File: src/rtl/adder_share_pkg.sv
// Shared types and helpers for controllers that multiplex one adder between clients.
package adder_share_pkg;

    typedef enum logic [1:0] {
        IDLE = 2'd0,
        WAIT = 2'd1,
        RESP = 2'd2
    } state_t;

    localparam int DEF_WIDTH = 12;
    localparam int DEF_N_REQ = 4;
    localparam int MAX_WIDTH = 32;

    // Adder bus layout: even bits carry A, odd bits carry B; callers truncate to 2*WIDTH.
    function automatic logic [2*MAX_WIDTH-1:0] interleave(
        input logic [MAX_WIDTH-1:0] a,
        input logic [MAX_WIDTH-1:0] b
    );
        logic [2*MAX_WIDTH-1:0] bus;
        bus = '0;
        for (int i = 0; i < MAX_WIDTH; i++) begin
            bus[2*i]   = a[i];
            bus[2*i+1] = b[i];
        end
        return bus;
    endfunction

endpackage

File: src/rtl/adder_share_arbiter_rr.sv
// Combinational round-robin picker: first set request at or after ptr_i, wrapping.
module rr_arbiter #(
    parameter int N_REQ = 4,
    parameter int ID_W  = $clog2(N_REQ)
) (
    input  logic [N_REQ-1:0] req_i,
    input  logic [ID_W-1:0]  ptr_i,
    input  logic             en_i,
    output logic [N_REQ-1:0] grant_o,
    output logic [ID_W-1:0]  idx_o,
    output logic             valid_o
);

    logic [2*N_REQ-1:0] req2_s;
    logic               hit_s;

    assign req2_s = {req_i, req_i};

    // Scan the doubled request vector inside the window [ptr, ptr+N_REQ) so wrap needs no modulo on the index.
    always_comb begin
        grant_o = '0;
        idx_o   = '0;
        valid_o = 1'b0;
        hit_s   = 1'b0;
        for (int j = 0; j < 2*N_REQ; j++) begin
            hit_s = en_i && !valid_o && req2_s[j]
                    && (j >= int'(ptr_i)) && (j < int'(ptr_i) + N_REQ);
            grant_o[j % N_REQ] = grant_o[j % N_REQ] | hit_s;
            idx_o   = hit_s ? ID_W'(j % N_REQ) : idx_o;
            valid_o = valid_o | hit_s;
        end
    end

endmodule

File: src/rtl/adder_share_arbiter.sv
// Time-shares one external combinational adder between N_REQ clients with
// round-robin grant; operands and sum are both registered around the adder.
module adder_share_arbiter
    import adder_share_pkg::*;
#(
    parameter int N_REQ   = DEF_N_REQ,
    parameter int WIDTH   = DEF_WIDTH,
    parameter int ADD_LAT = 1,
    parameter int ID_W    = $clog2(N_REQ)
) (
    input  logic                   clk,
    input  logic                   rst,
    input  logic [N_REQ-1:0]       req_valid,
    output logic [N_REQ-1:0]       req_ready,
    input  logic [N_REQ*WIDTH-1:0] req_a,
    input  logic [N_REQ*WIDTH-1:0] req_b,
    output logic                   resp_valid,
    input  logic                   resp_ready,
    output logic [ID_W-1:0]        resp_id,
    output logic [WIDTH:0]         resp_sum,
    output logic [2*WIDTH-1:0]     add_in,
    input  logic [WIDTH:0]         add_out,
    output logic                   busy
);

    localparam int CNT_W = (ADD_LAT > 1) ? $clog2(ADD_LAT) : 1;
    localparam logic [CNT_W-1:0] CNT_INIT = CNT_W'(ADD_LAT - 1);

    state_t             state_q;
    logic [ID_W-1:0]    rr_ptr_q;
    logic [ID_W-1:0]    rr_ptr_d;
    logic [CNT_W-1:0]   wait_cnt_q;
    logic [2*WIDTH-1:0] add_in_q;
    logic [ID_W-1:0]    id_q;
    logic               resp_valid_q;
    logic [ID_W-1:0]    resp_id_q;
    logic [WIDTH:0]     resp_sum_q;
    logic               busy_q;

    logic               arb_en_s;
    logic [N_REQ-1:0]   grant_s;
    logic [ID_W-1:0]    gnt_idx_s;
    logic               gnt_vld_s;
    logic [WIDTH-1:0]   sel_a_s;
    logic [WIDTH-1:0]   sel_b_s;
    logic [2*WIDTH-1:0] ilv_s;

    // Grants are suppressed while reset is held so req_ready reads 0 during reset.
    assign arb_en_s = (state_q == IDLE) && !rst;

    rr_arbiter #(
        .N_REQ (N_REQ),
        .ID_W  (ID_W)
    ) u_rr (
        .req_i   (req_valid),
        .ptr_i   (rr_ptr_q),
        .en_i    (arb_en_s),
        .grant_o (grant_s),
        .idx_o   (gnt_idx_s),
        .valid_o (gnt_vld_s)
    );

    // One-hot operand mux driven by the grant vector.
    always_comb begin
        sel_a_s = '0;
        sel_b_s = '0;
        for (int k = 0; k < N_REQ; k++) begin
            sel_a_s = sel_a_s | (req_a[k*WIDTH +: WIDTH] & {WIDTH{grant_s[k]}});
            sel_b_s = sel_b_s | (req_b[k*WIDTH +: WIDTH] & {WIDTH{grant_s[k]}});
        end
    end

    assign ilv_s = (2*WIDTH)'(interleave(MAX_WIDTH'(sel_a_s), MAX_WIDTH'(sel_b_s)));

    // Pointer moves just past the winner, so it drops to lowest priority.
    always_comb begin
        if (int'(gnt_idx_s) == N_REQ - 1) begin
            rr_ptr_d = '0;
        end else begin
            rr_ptr_d = gnt_idx_s + ID_W'(1);
        end
    end

    // Controller FSM with all outputs registered.
    always_ff @(posedge clk) begin
        if (rst) begin
            state_q      <= IDLE;
            rr_ptr_q     <= '0;
            wait_cnt_q   <= '0;
            add_in_q     <= '0;
            id_q         <= '0;
            resp_valid_q <= 1'b0;
            resp_id_q    <= '0;
            resp_sum_q   <= '0;
            busy_q       <= 1'b0;
        end else begin
            case (state_q)
                IDLE: begin
                    if (gnt_vld_s) begin
                        add_in_q   <= ilv_s;
                        id_q       <= gnt_idx_s;
                        rr_ptr_q   <= rr_ptr_d;
                        wait_cnt_q <= CNT_INIT;
                        state_q    <= WAIT;
                        busy_q     <= 1'b1;
                    end else begin
                        state_q    <= IDLE;
                        busy_q     <= 1'b0;
                    end
                end
                WAIT: begin
                    if (wait_cnt_q == '0) begin
                        resp_sum_q   <= add_out;
                        resp_id_q    <= id_q;
                        resp_valid_q <= 1'b1;
                        state_q      <= RESP;
                    end else begin
                        wait_cnt_q   <= wait_cnt_q - CNT_W'(1);
                    end
                end
                RESP: begin
                    if (resp_ready) begin
                        resp_valid_q <= 1'b0;
                        state_q      <= IDLE;
                        busy_q       <= 1'b0;
                    end else begin
                        state_q      <= RESP;
                    end
                end
                default: begin
                    state_q      <= IDLE;
                    resp_valid_q <= 1'b0;
                    busy_q       <= 1'b0;
                end
            endcase
        end
    end

    assign req_ready  = grant_s;
    assign add_in     = add_in_q;
    assign resp_valid = resp_valid_q;
    assign resp_id    = resp_id_q;
    assign resp_sum   = resp_sum_q;
    assign busy       = busy_q;

endmodule

File: config.mk
export PLATFORM = ihp-sg13g2
export DESIGN_NAME = adder_share_arbiter
export DESIGN_NICKNAME = d
export VERILOG_FILES = /design/src/rtl/adder_share_pkg.sv /design/src/rtl/adder_share_arbiter_rr.sv /design/src/rtl/adder_share_arbiter.sv
export SDC_FILE = /design/constraint.sdc
export NUM_CORES = 1
export LEC_CHECK = 0
export BUFFER_PORTS_ARGS = -buffer_cell sg13g2_buf_2
export CORE_MARGIN = 20
export CORE_UTILIZATION = 47
export DETAILED_ROUTE_END_ITERATION = 6
export GPL_ROUTABILITY_DRIVEN = 1
export GPL_TIMING_DRIVEN = 0
export PLACE_DENSITY = 0.9
export SLEW_MARGIN = 10
export SYNTH_ARGS = -nofsm -noshare
export SYNTH_HDL_FRONTEND = slang
export SYNTH_SLANG_ARGS = --single-unit
File: constraint.sdc
create_clock -name clk -period 1.8 [get_ports clk]
set_clock_uncertainty 0.1 [all_clocks]
set_input_delay 0.27 -clock clk [delete_from_list [all_inputs] [get_ports clk]]
set_output_delay 0.27 -clock clk [all_outputs]
set_load 0.05 [all_outputs]
File: ihp-sg13g2_excerpts/config.mk
# Some lines of ihp-sg13g2/config.mk
# A value set with ?= is a default, which the design's own settings replace.
export DONT_USE_CELLS += \
sg13g2_lgcp_1 \
sg13g2_sighold \
sg13g2_slgcp_1 \
sg13g2_dfrbp_2
export IO_PLACER_V ?= Metal2
export IO_PLACER_H ?= Metal3
export MIN_ROUTING_LAYER    ?= Metal2
export MAX_ROUTING_LAYER    ?= Metal5
File: ihp-sg13g2_excerpts/tech.lef
# Some lines of ihp-sg13g2/lef/sg13g2_tech.lef
LAYER Metal2
  TYPE ROUTING ;
  DIRECTION VERTICAL ;
  PITCH 0.48 ;
  WIDTH 0.20 ;
END Metal2
LAYER Metal3
  TYPE ROUTING ;
  DIRECTION HORIZONTAL ;
  PITCH 0.42 ;
  WIDTH 0.20 ;
END Metal3
LAYER Metal4
  TYPE ROUTING ;
  DIRECTION VERTICAL ;
  PITCH 0.48 ;
  WIDTH 0.20 ;
END Metal4
LAYER Metal5
  TYPE ROUTING ;
  DIRECTION HORIZONTAL ;
  PITCH 0.42 ;
  WIDTH 0.20 ;
END Metal5
# Some lines of ihp-sg13g2/lef/sg13g2_stdcell.lef
SITE CoreSite
  CLASS CORE ;
  SIZE 0.48 BY 3.78 ;
END CoreSite
File: ihp-sg13g2_excerpts/setRC.tcl
# Some lines of ihp-sg13g2/setRC.tcl
# Resistance in kohm and capacitance in pF, per um of wire. Final timing uses extracted values instead.
set_layer_rc -layer Metal2 -resistance 2.53519E-03 -capacitance 1.69121E-04
set_layer_rc -layer Metal3 -resistance 1.54329E-03 -capacitance 1.82832E-04
set_layer_rc -layer Metal4 -resistance 6.31424E-04 -capacitance 1.66454E-04
set_layer_rc -layer Metal5 -resistance 6.84051E-04 -capacitance 8.57431E-05
set_wire_rc -signal -resistance 2.07259E-03 -capacitance 1.73072E-04
set_wire_rc -clock -resistance 2.48603E-03 -capacitance 1.44812E-04
File: ihp-sg13g2_excerpts/cells.lib
/* Excerpt of the cell library that the flow read, with its values unchanged. It holds, for a
   selection of cell families, the type with the most total area after synthesis. It also covers
   part of the worst setup path after synthesis. Some of that path's arcs have their delay table, in
   full. Everything else is left out. */
/* ihp-sg13g2/lib/sg13g2_stdcell_typ_1p20V_25C.lib */
library (sg13g2_stdcell_typ_1p20V_25C) {
  delay_model : table_lookup;
  capacitive_load_unit (1,pf);
  leakage_power_unit : "1pW";
  time_unit : "1ns";
  voltage_unit : "1V";
  input_threshold_pct_fall : 50;
  input_threshold_pct_rise : 50;
  nom_temperature : 25;
  nom_voltage : 1.2;
  output_threshold_pct_fall : 50;
  output_threshold_pct_rise : 50;
  slew_lower_threshold_pct_fall : 20;
  slew_lower_threshold_pct_rise : 20;
  slew_upper_threshold_pct_fall : 80;
  slew_upper_threshold_pct_rise : 80;
  operating_conditions (sg13g2_stdcell_typ_1p20V_25C) {
    process : 1;
    temperature : 25;
    voltage : 1.2;
  }
  lu_table_template (TIMING_DELAY_7x7ds1) {
    variable_1 : input_net_transition;
    variable_2 : total_output_net_capacitance;
  }
  cell (sg13g2_a221oi_1) {
    area : 14.5152;
    cell_leakage_power : 157.856;
    pin (Y) {
      direction : "output";
      function : "!((A1*A2)+(B1*B2)+C1)";
    }
    pin (A1) {
      direction : "input";
      capacitance : 0.00296655;
    }
    pin (A2) {
      direction : "input";
      capacitance : 0.00300247;
    }
    pin (B1) {
      direction : "input";
      capacitance : 0.00292453;
    }
    pin (B2) {
      direction : "input";
      capacitance : 0.00302059;
    }
    pin (C1) {
      direction : "input";
      capacitance : 0.0028559;
    }
  }
  cell (sg13g2_and2_1) {
    area : 9.072;
    pin (X) {
      direction : "output";
      function : "(A*B)";
      timing () {
        related_pin : "B";
        timing_sense : positive_unate;
        timing_type : combinational;
        cell_rise (TIMING_DELAY_7x7ds1) {
          index_1 ("0.0186, 0.0966, 0.174, 0.3294, 0.6408, 1.263, 2.5074");
          index_2 ("0.001, 0.0234, 0.039, 0.0648, 0.108, 0.18, 0.3");
          values ( \
            "0.0708644, 0.139707, 0.183297, 0.254913, 0.374553, 0.573992, 0.906072", \
            "0.101782, 0.171414, 0.21506, 0.286705, 0.406499, 0.60576, 0.938076", \
            "0.12286, 0.19369, 0.237393, 0.309169, 0.428788, 0.628273, 0.960245", \
            "0.153264, 0.226618, 0.270243, 0.341977, 0.461873, 0.661303, 0.993491", \
            "0.194895, 0.275986, 0.319144, 0.390797, 0.510158, 0.709518, 1.04161", \
            "0.249501, 0.343695, 0.388548, 0.460117, 0.57928, 0.778562, 1.11102", \
            "0.321032, 0.436225, 0.485923, 0.559083, 0.679413, 0.879465, 1.2122" \
          );
        }
      }
    }
    pin (A) {
      direction : "input";
      capacitance : 0.00254256;
    }
    pin (B) {
      direction : "input";
      capacitance : 0.00253612;
    }
  }
  cell (sg13g2_buf_2) {
    area : 9.072;
    pin (X) {
      direction : "output";
      function : "A";
      timing () {
        related_pin : "A";
        timing_sense : positive_unate;
        timing_type : combinational;
        cell_rise (TIMING_DELAY_7x7ds1) {
          index_1 ("0.0186, 0.0966, 0.174, 0.3294, 0.6408, 1.263, 2.5074");
          index_2 ("0.001, 0.0468, 0.078, 0.1296, 0.216, 0.36, 0.6");
          values ( \
            "0.0560683, 0.126202, 0.169967, 0.241918, 0.362315, 0.562233, 0.895548", \
            "0.0935084, 0.164723, 0.20844, 0.280341, 0.400506, 0.601202, 0.934418", \
            "0.117733, 0.190429, 0.234213, 0.306203, 0.42641, 0.626761, 0.960431", \
            "0.152792, 0.229717, 0.272788, 0.344359, 0.46425, 0.664215, 0.997503", \
            "0.200937, 0.287749, 0.330368, 0.401223, 0.520785, 0.719891, 1.05289", \
            "0.26609, 0.368462, 0.411913, 0.48229, 0.601108, 0.800279, 1.13212", \
            "0.354724, 0.48041, 0.528316, 0.600564, 0.719995, 0.917843, 1.24889" \
          );
        }
      }
    }
    pin (A) {
      direction : "input";
      capacitance : 0.00261926;
    }
  }
  cell (sg13g2_dfrbpq_1) {
    area : 48.9888;
    cell_leakage_power : 510.516;
    pin (Q) {
      direction : "output";
      function : "IQ";
    }
    pin (CLK) {
      direction : "input";
      capacitance : 0.00276968;
    }
    pin (D) {
      direction : "input";
      capacitance : 0.00141962;
    }
    pin (RESET_B) {
      direction : "input";
      capacitance : 0.00508666;
    }
    ff (IQ,IQN) {
      clear : "RESET_B'";
      clocked_on : "CLK";
      next_state : "D";
    }
  }
  cell (sg13g2_nand2_1) {
    area : 7.2576;
    cell_leakage_power : 81.2456;
    pin (Y) {
      direction : "output";
      function : "!(A*B)";
    }
    pin (A) {
      direction : "input";
      capacitance : 0.00288593;
    }
    pin (B) {
      direction : "input";
      capacitance : 0.00297812;
    }
  }
  cell (sg13g2_or3_1) {
    area : 12.7008;
    pin (X) {
      direction : "output";
      function : "(A+B+C)";
      timing () {
        related_pin : "B";
        timing_sense : positive_unate;
        timing_type : combinational;
        cell_rise (TIMING_DELAY_7x7ds1) {
          index_1 ("0.0186, 0.0966, 0.174, 0.3294, 0.6408, 1.263, 2.5074");
          index_2 ("0.001, 0.0234, 0.039, 0.0648, 0.108, 0.18, 0.3");
          values ( \
            "0.0619402, 0.128653, 0.172164, 0.243598, 0.363272, 0.562185, 0.893444", \
            "0.100845, 0.168181, 0.211721, 0.283231, 0.402853, 0.602032, 0.933461", \
            "0.126526, 0.195142, 0.23864, 0.310164, 0.429851, 0.628781, 0.960133", \
            "0.163857, 0.234807, 0.278529, 0.349822, 0.469597, 0.668609, 0.99984", \
            "0.215214, 0.293916, 0.336869, 0.407926, 0.527219, 0.72569, 1.05838", \
            "0.282335, 0.375686, 0.420568, 0.491051, 0.610327, 0.807465, 1.13818", \
            "0.368748, 0.485311, 0.533065, 0.603755, 0.722969, 0.921257, 1.25198" \
          );
        }
      }
    }
    pin (A) {
      direction : "input";
      capacitance : 0.00259423;
    }
    pin (B) {
      direction : "input";
      capacitance : 0.00252763;
    }
    pin (C) {
      direction : "input";
      capacitance : 0.00240308;
    }
  }
}
The excerpt's cells in the synthesized netlist
{"lib_cell": "dfrbpq_1", "n": 47, "area_um2": 2302.5}
{"lib_cell": "a221oi_1", "n": 49, "area_um2": 711.2}
{"lib_cell": "nand2_1", "n": 33, "area_um2": 239.5}
{"lib_cell": "buf_2", "n": 5, "area_um2": 45.4}
{"lib_cell": "and2_1", "n": 3, "area_um2": 27.2}
{"lib_cell": "or3_1", "n": 2, "area_um2": 25.4}
{"lib_cell": "other types (19)", "n": 125, "area_um2": 1200.2}
{"lib_cell": "all cells", "n": 264, "area_um2": 4551.4}

Slew, load and delay along the worst setup path after synthesis
Ideal clock, no wire load.
{"block": "synth_path_start", "path_type": "input to register", "input_arrival_ns": 0.2700}
{"lib_cell": "or2_1", "arc": "A -> X", "edges": "fall -> fall", "input_transition_ns": 0.0000, "output_load_pF": 0.0085, "arc_delay_ns": 0.1073}
{"lib_cell": "a221oi_1", "arc": "A2 -> Y", "edges": "fall -> rise", "input_transition_ns": 0.0435, "output_load_pF": 0.0027, "arc_delay_ns": 0.1432}
{"lib_cell": "buf_2", "arc": "A -> X", "edges": "rise -> rise", "input_transition_ns": 0.1044, "output_load_pF": 0.0220, "arc_delay_ns": 0.1286}
{"lib_cell": "and2_1", "arc": "B -> X", "edges": "rise -> rise", "input_transition_ns": 0.0582, "output_load_pF": 0.0556, "arc_delay_ns": 0.2454}
{"lib_cell": "or3_1", "arc": "B -> X", "edges": "rise -> rise", "input_transition_ns": 0.2345, "output_load_pF": 0.0055, "arc_delay_ns": 0.1551}
{"lib_cell": "and2_1", "arc": "A -> X", "edges": "rise -> rise", "input_transition_ns": 0.0404, "output_load_pF": 0.0014, "arc_delay_ns": 0.0766}
{"block": "synth_capture", "t_arrival_ns": 1.1262, "t_required_ns": 1.5839, "path_slack_ns": 0.4578}

==> results_dict.tcl <==
set metrics [dict create \
    synth-simple-area-share 0.107 \
    dpl_cell_area_mm2 0.00650 \
    cp-start-kind "flip-flop" \
    die_area_mm2 0.0192 \
    finalMaxSlewViolations 0 \
    setup_viol 0 \
    crit_family "buffers and inverters" \
    irDropWorstVdd_mv 13.9 \
    yosysTopAreaCell "dfrbpq_1" \
    final_common_cell "buf_2" \
    avgSynthCellArea_um2 17.2 \
    nFillCells 449 \
    areaGrowthSynthToFinish_pct 48.7 \
    yosys_warnings 1 \
    gp_congestion 0.632 \
    fmax_ghz 0.591 \
    crit_path_frequent_cell "buf_8" \
    finalCriticalPeriod_ns 1.69 \
    grt_pass1_vias 2988 \
    cts_tree "built" \
    std_cell_rows 25 \
    outcome "finished clean" \
    cp.arrival_ns 1.32 \
    finalPower_mw 2.58 \
    fp.dieH_um 138 \
    max_cap_viol_count 0 \
    critPathLaunch "rr_ptr_q[1]" \
    drtIter0Drc 205 \
    rsz0062_at_grt "false" \
    hold_viol 0 \
    drive_above_1_share 0.387 \
    synth_top_area_share 0.506 \
    path_cells "buf_8 > buf_4 > nor2b_1 > o21ai_1 > and4_1 > buf_8 > buf_8 > buf_8 > buf_8 > buf_16" \
    dr.pass1.iters 4 \
    diodes 0 \
    portBuffers 160 \
    ys_types 25 \
    p_leak_nw 200 \
    grt_pass1_wl_mm 20.6 \
    grt.overflow.total 0 \
    routedWlPerCell_um 27.2 \
    drv_fanout 0 \
    num_tap_cells 0 \
    drc 0 \
    synth_xor_area_frac 0 \
    layout_common_cells "buf_2 (163), a221oi_1 (49), dfrbpq_1 (47), tiehi (47), nand2_1 (33)" \
    min-delay-start "add_out[9]" \
    crit_required_ns 1.43 \
    antenna_found_initial 0 \
    num_vias 2815 \
    timing.hold.ws_ns 0.106 \
    ant_nets 0 \
    seq_area_frac_synth 0.506 \
    grt_max_degree 9 \
    dr_wl_metal4_um 546 \
    slowest_delay_ns 0.20 \
    wirelength_mm 13.7 \
    htree_levels 3 \
    cts_hold_buffers 0 \
    wl_metal2_mm 6.41 \
    stdcell_area_mm2 0.00677 \
    cts_sinks 47 \
    place_hpwl_mm 11.6 \
    worst-path-buf-inv 7 \
    hp-class "input pin to flip-flop" \
    clkTransAtPathRegs_ns 0.05 \
    synth_comb_area_leader "compound AO/OA/AOI/OAI gates" \
    worstMarginPinSlew_ns 0.277 \
    via_per_inst 5.59 \
    start_util 0.492 \
    cts-root-buf "buf_4" \
    multi_input_area_mm2 0.00175 \
    cts_buffers 9 \
    endpoint_kind "output port" \
    synth_area_mm2 0.00455 \
    worst-path-max-fanout 8 \
    ys_top_cells_by_area "dfrbpq_1 (51%), a221oi_1 (16%), a22oi_1 (5.7%)" \
    synth-compound-area-share 0.277 \
    synthCells 264 \
    slew_headroom 0.890 \
    seqCellArea_mm2 0.00230 \
    clock_path_buffers 2 \
    final_core_util 0.732 \
    synthMuxAreaShare 0 \
    die_w_um 138 \
    track_usage 0.0976 \
    fin_crit_sh 0.941 \
    top_level_ports 161 \
    critical_path.slowest_cell "dfrbpq_1" \
    wl_metal3_mm 6.77 \
    ys_seq_elements 47 \
    clkLatencyLatePin_ns 0.23 \
    path_class "flip-flop to output port" \
    core_mm2 0.00925 \
    r2r-start "rr_ptr_q[1]" \
    powerDensity_mw_per_mm2 381 \
    num-nets-final 621 \
]
## sequential cells by signal, summed over array words and instances, names as in the netlist
name	cells
busy	1
add_in	24
id_q	2
resp_valid	1
resp_sum	13
state_q	2
rr_ptr_q	2
resp_id	2
## final timing paths
path         slack (ns)      endpoint  cells past startpoint
max reg2reg        0.17    add_in[14]                     11
min                0.11   resp_sum[9]                      3
min reg2reg        0.20   resp_sum[9]                      2
max                0.11  req_ready[3]                     10
## worst reg2reg max path: cells and delay by family, from the launching register on
family	cells	stage delay, ns
compound gates	3	0.39
simple gates	2	0.24
flops	1	0.20
buf+inv	6	0.57
## metal layers
metal	global-route usage	vias to the layer above	share of wire
Metal1	-	1456	-
Metal2	0.228	1255	0.47
Metal3	0.169	104	0.49
Metal4	0.000483	0	0.040
Metal5	0	-	0
## final cells by class
| type | instances | share of cell area |
|---|---|---|
| plain buffers | 24 | 0.0485 |
| clock buffers | 9 | 0.0193 |
| clock inverters | 1 | 0.000804 |
| inverters | 30 | 0.0241 |
| multi-input cells | 162 | 0.259 |
| flip-flops and latches | 47 | 0.340 |
| tie cells | 47 | 0.0504 |
| repair buffers | 184 | 0.258 |
## kinds of logic (layout without fill, tap and decap cells)
kind of cell    after synthesis  in the layout
compound gates              103            103
buf+inv                      54            248
flops                        47             47
other cells                   1             47
simple gates                 59             59
## cells in the mapped netlist, drive strengths merged
library cell  instances
a221oi               49
dfrbpq               47
nand2                34
inv                  30
a22oi                24
buf                  24
a21oi                23
nor2                  6
nand2b                5
o21ai                 5
and2                  3
nor2b                 3
nor3                  3
a21o                  2
or2                   2
or3                   2
and4                  1
tiehi                 1
## what timing repair did
action,4_1_cts,5_1_grt
endpoints found under the hold margin,0,0
pin swaps,2,2
setup endpoints to repair,17,3
setup buffers,1,0
resized for setup,12,8
## power breakdown
group	total (mW)	switching, mW	internal (mW)
registers	1.57	0.0347	1.53
clock network	0.403	0.218	0.185
logic	0.610	0.366	0.244
## through the flow
stage | TNS (ns) | setup WS, ns | instances
2_1_floorplan | 0 | 0.458 | 310
3_3_place_gp | 0 | 0.303 | 470
3_5_place_dp | -0.512 | -0.0776 | 493
4_1_cts | 0 | 0.00924 | 504
5_1_grt | 0 | 0.0209 | 504
6_report | 0 | 0.107 | 504
(Power assumes the default switching activity.)
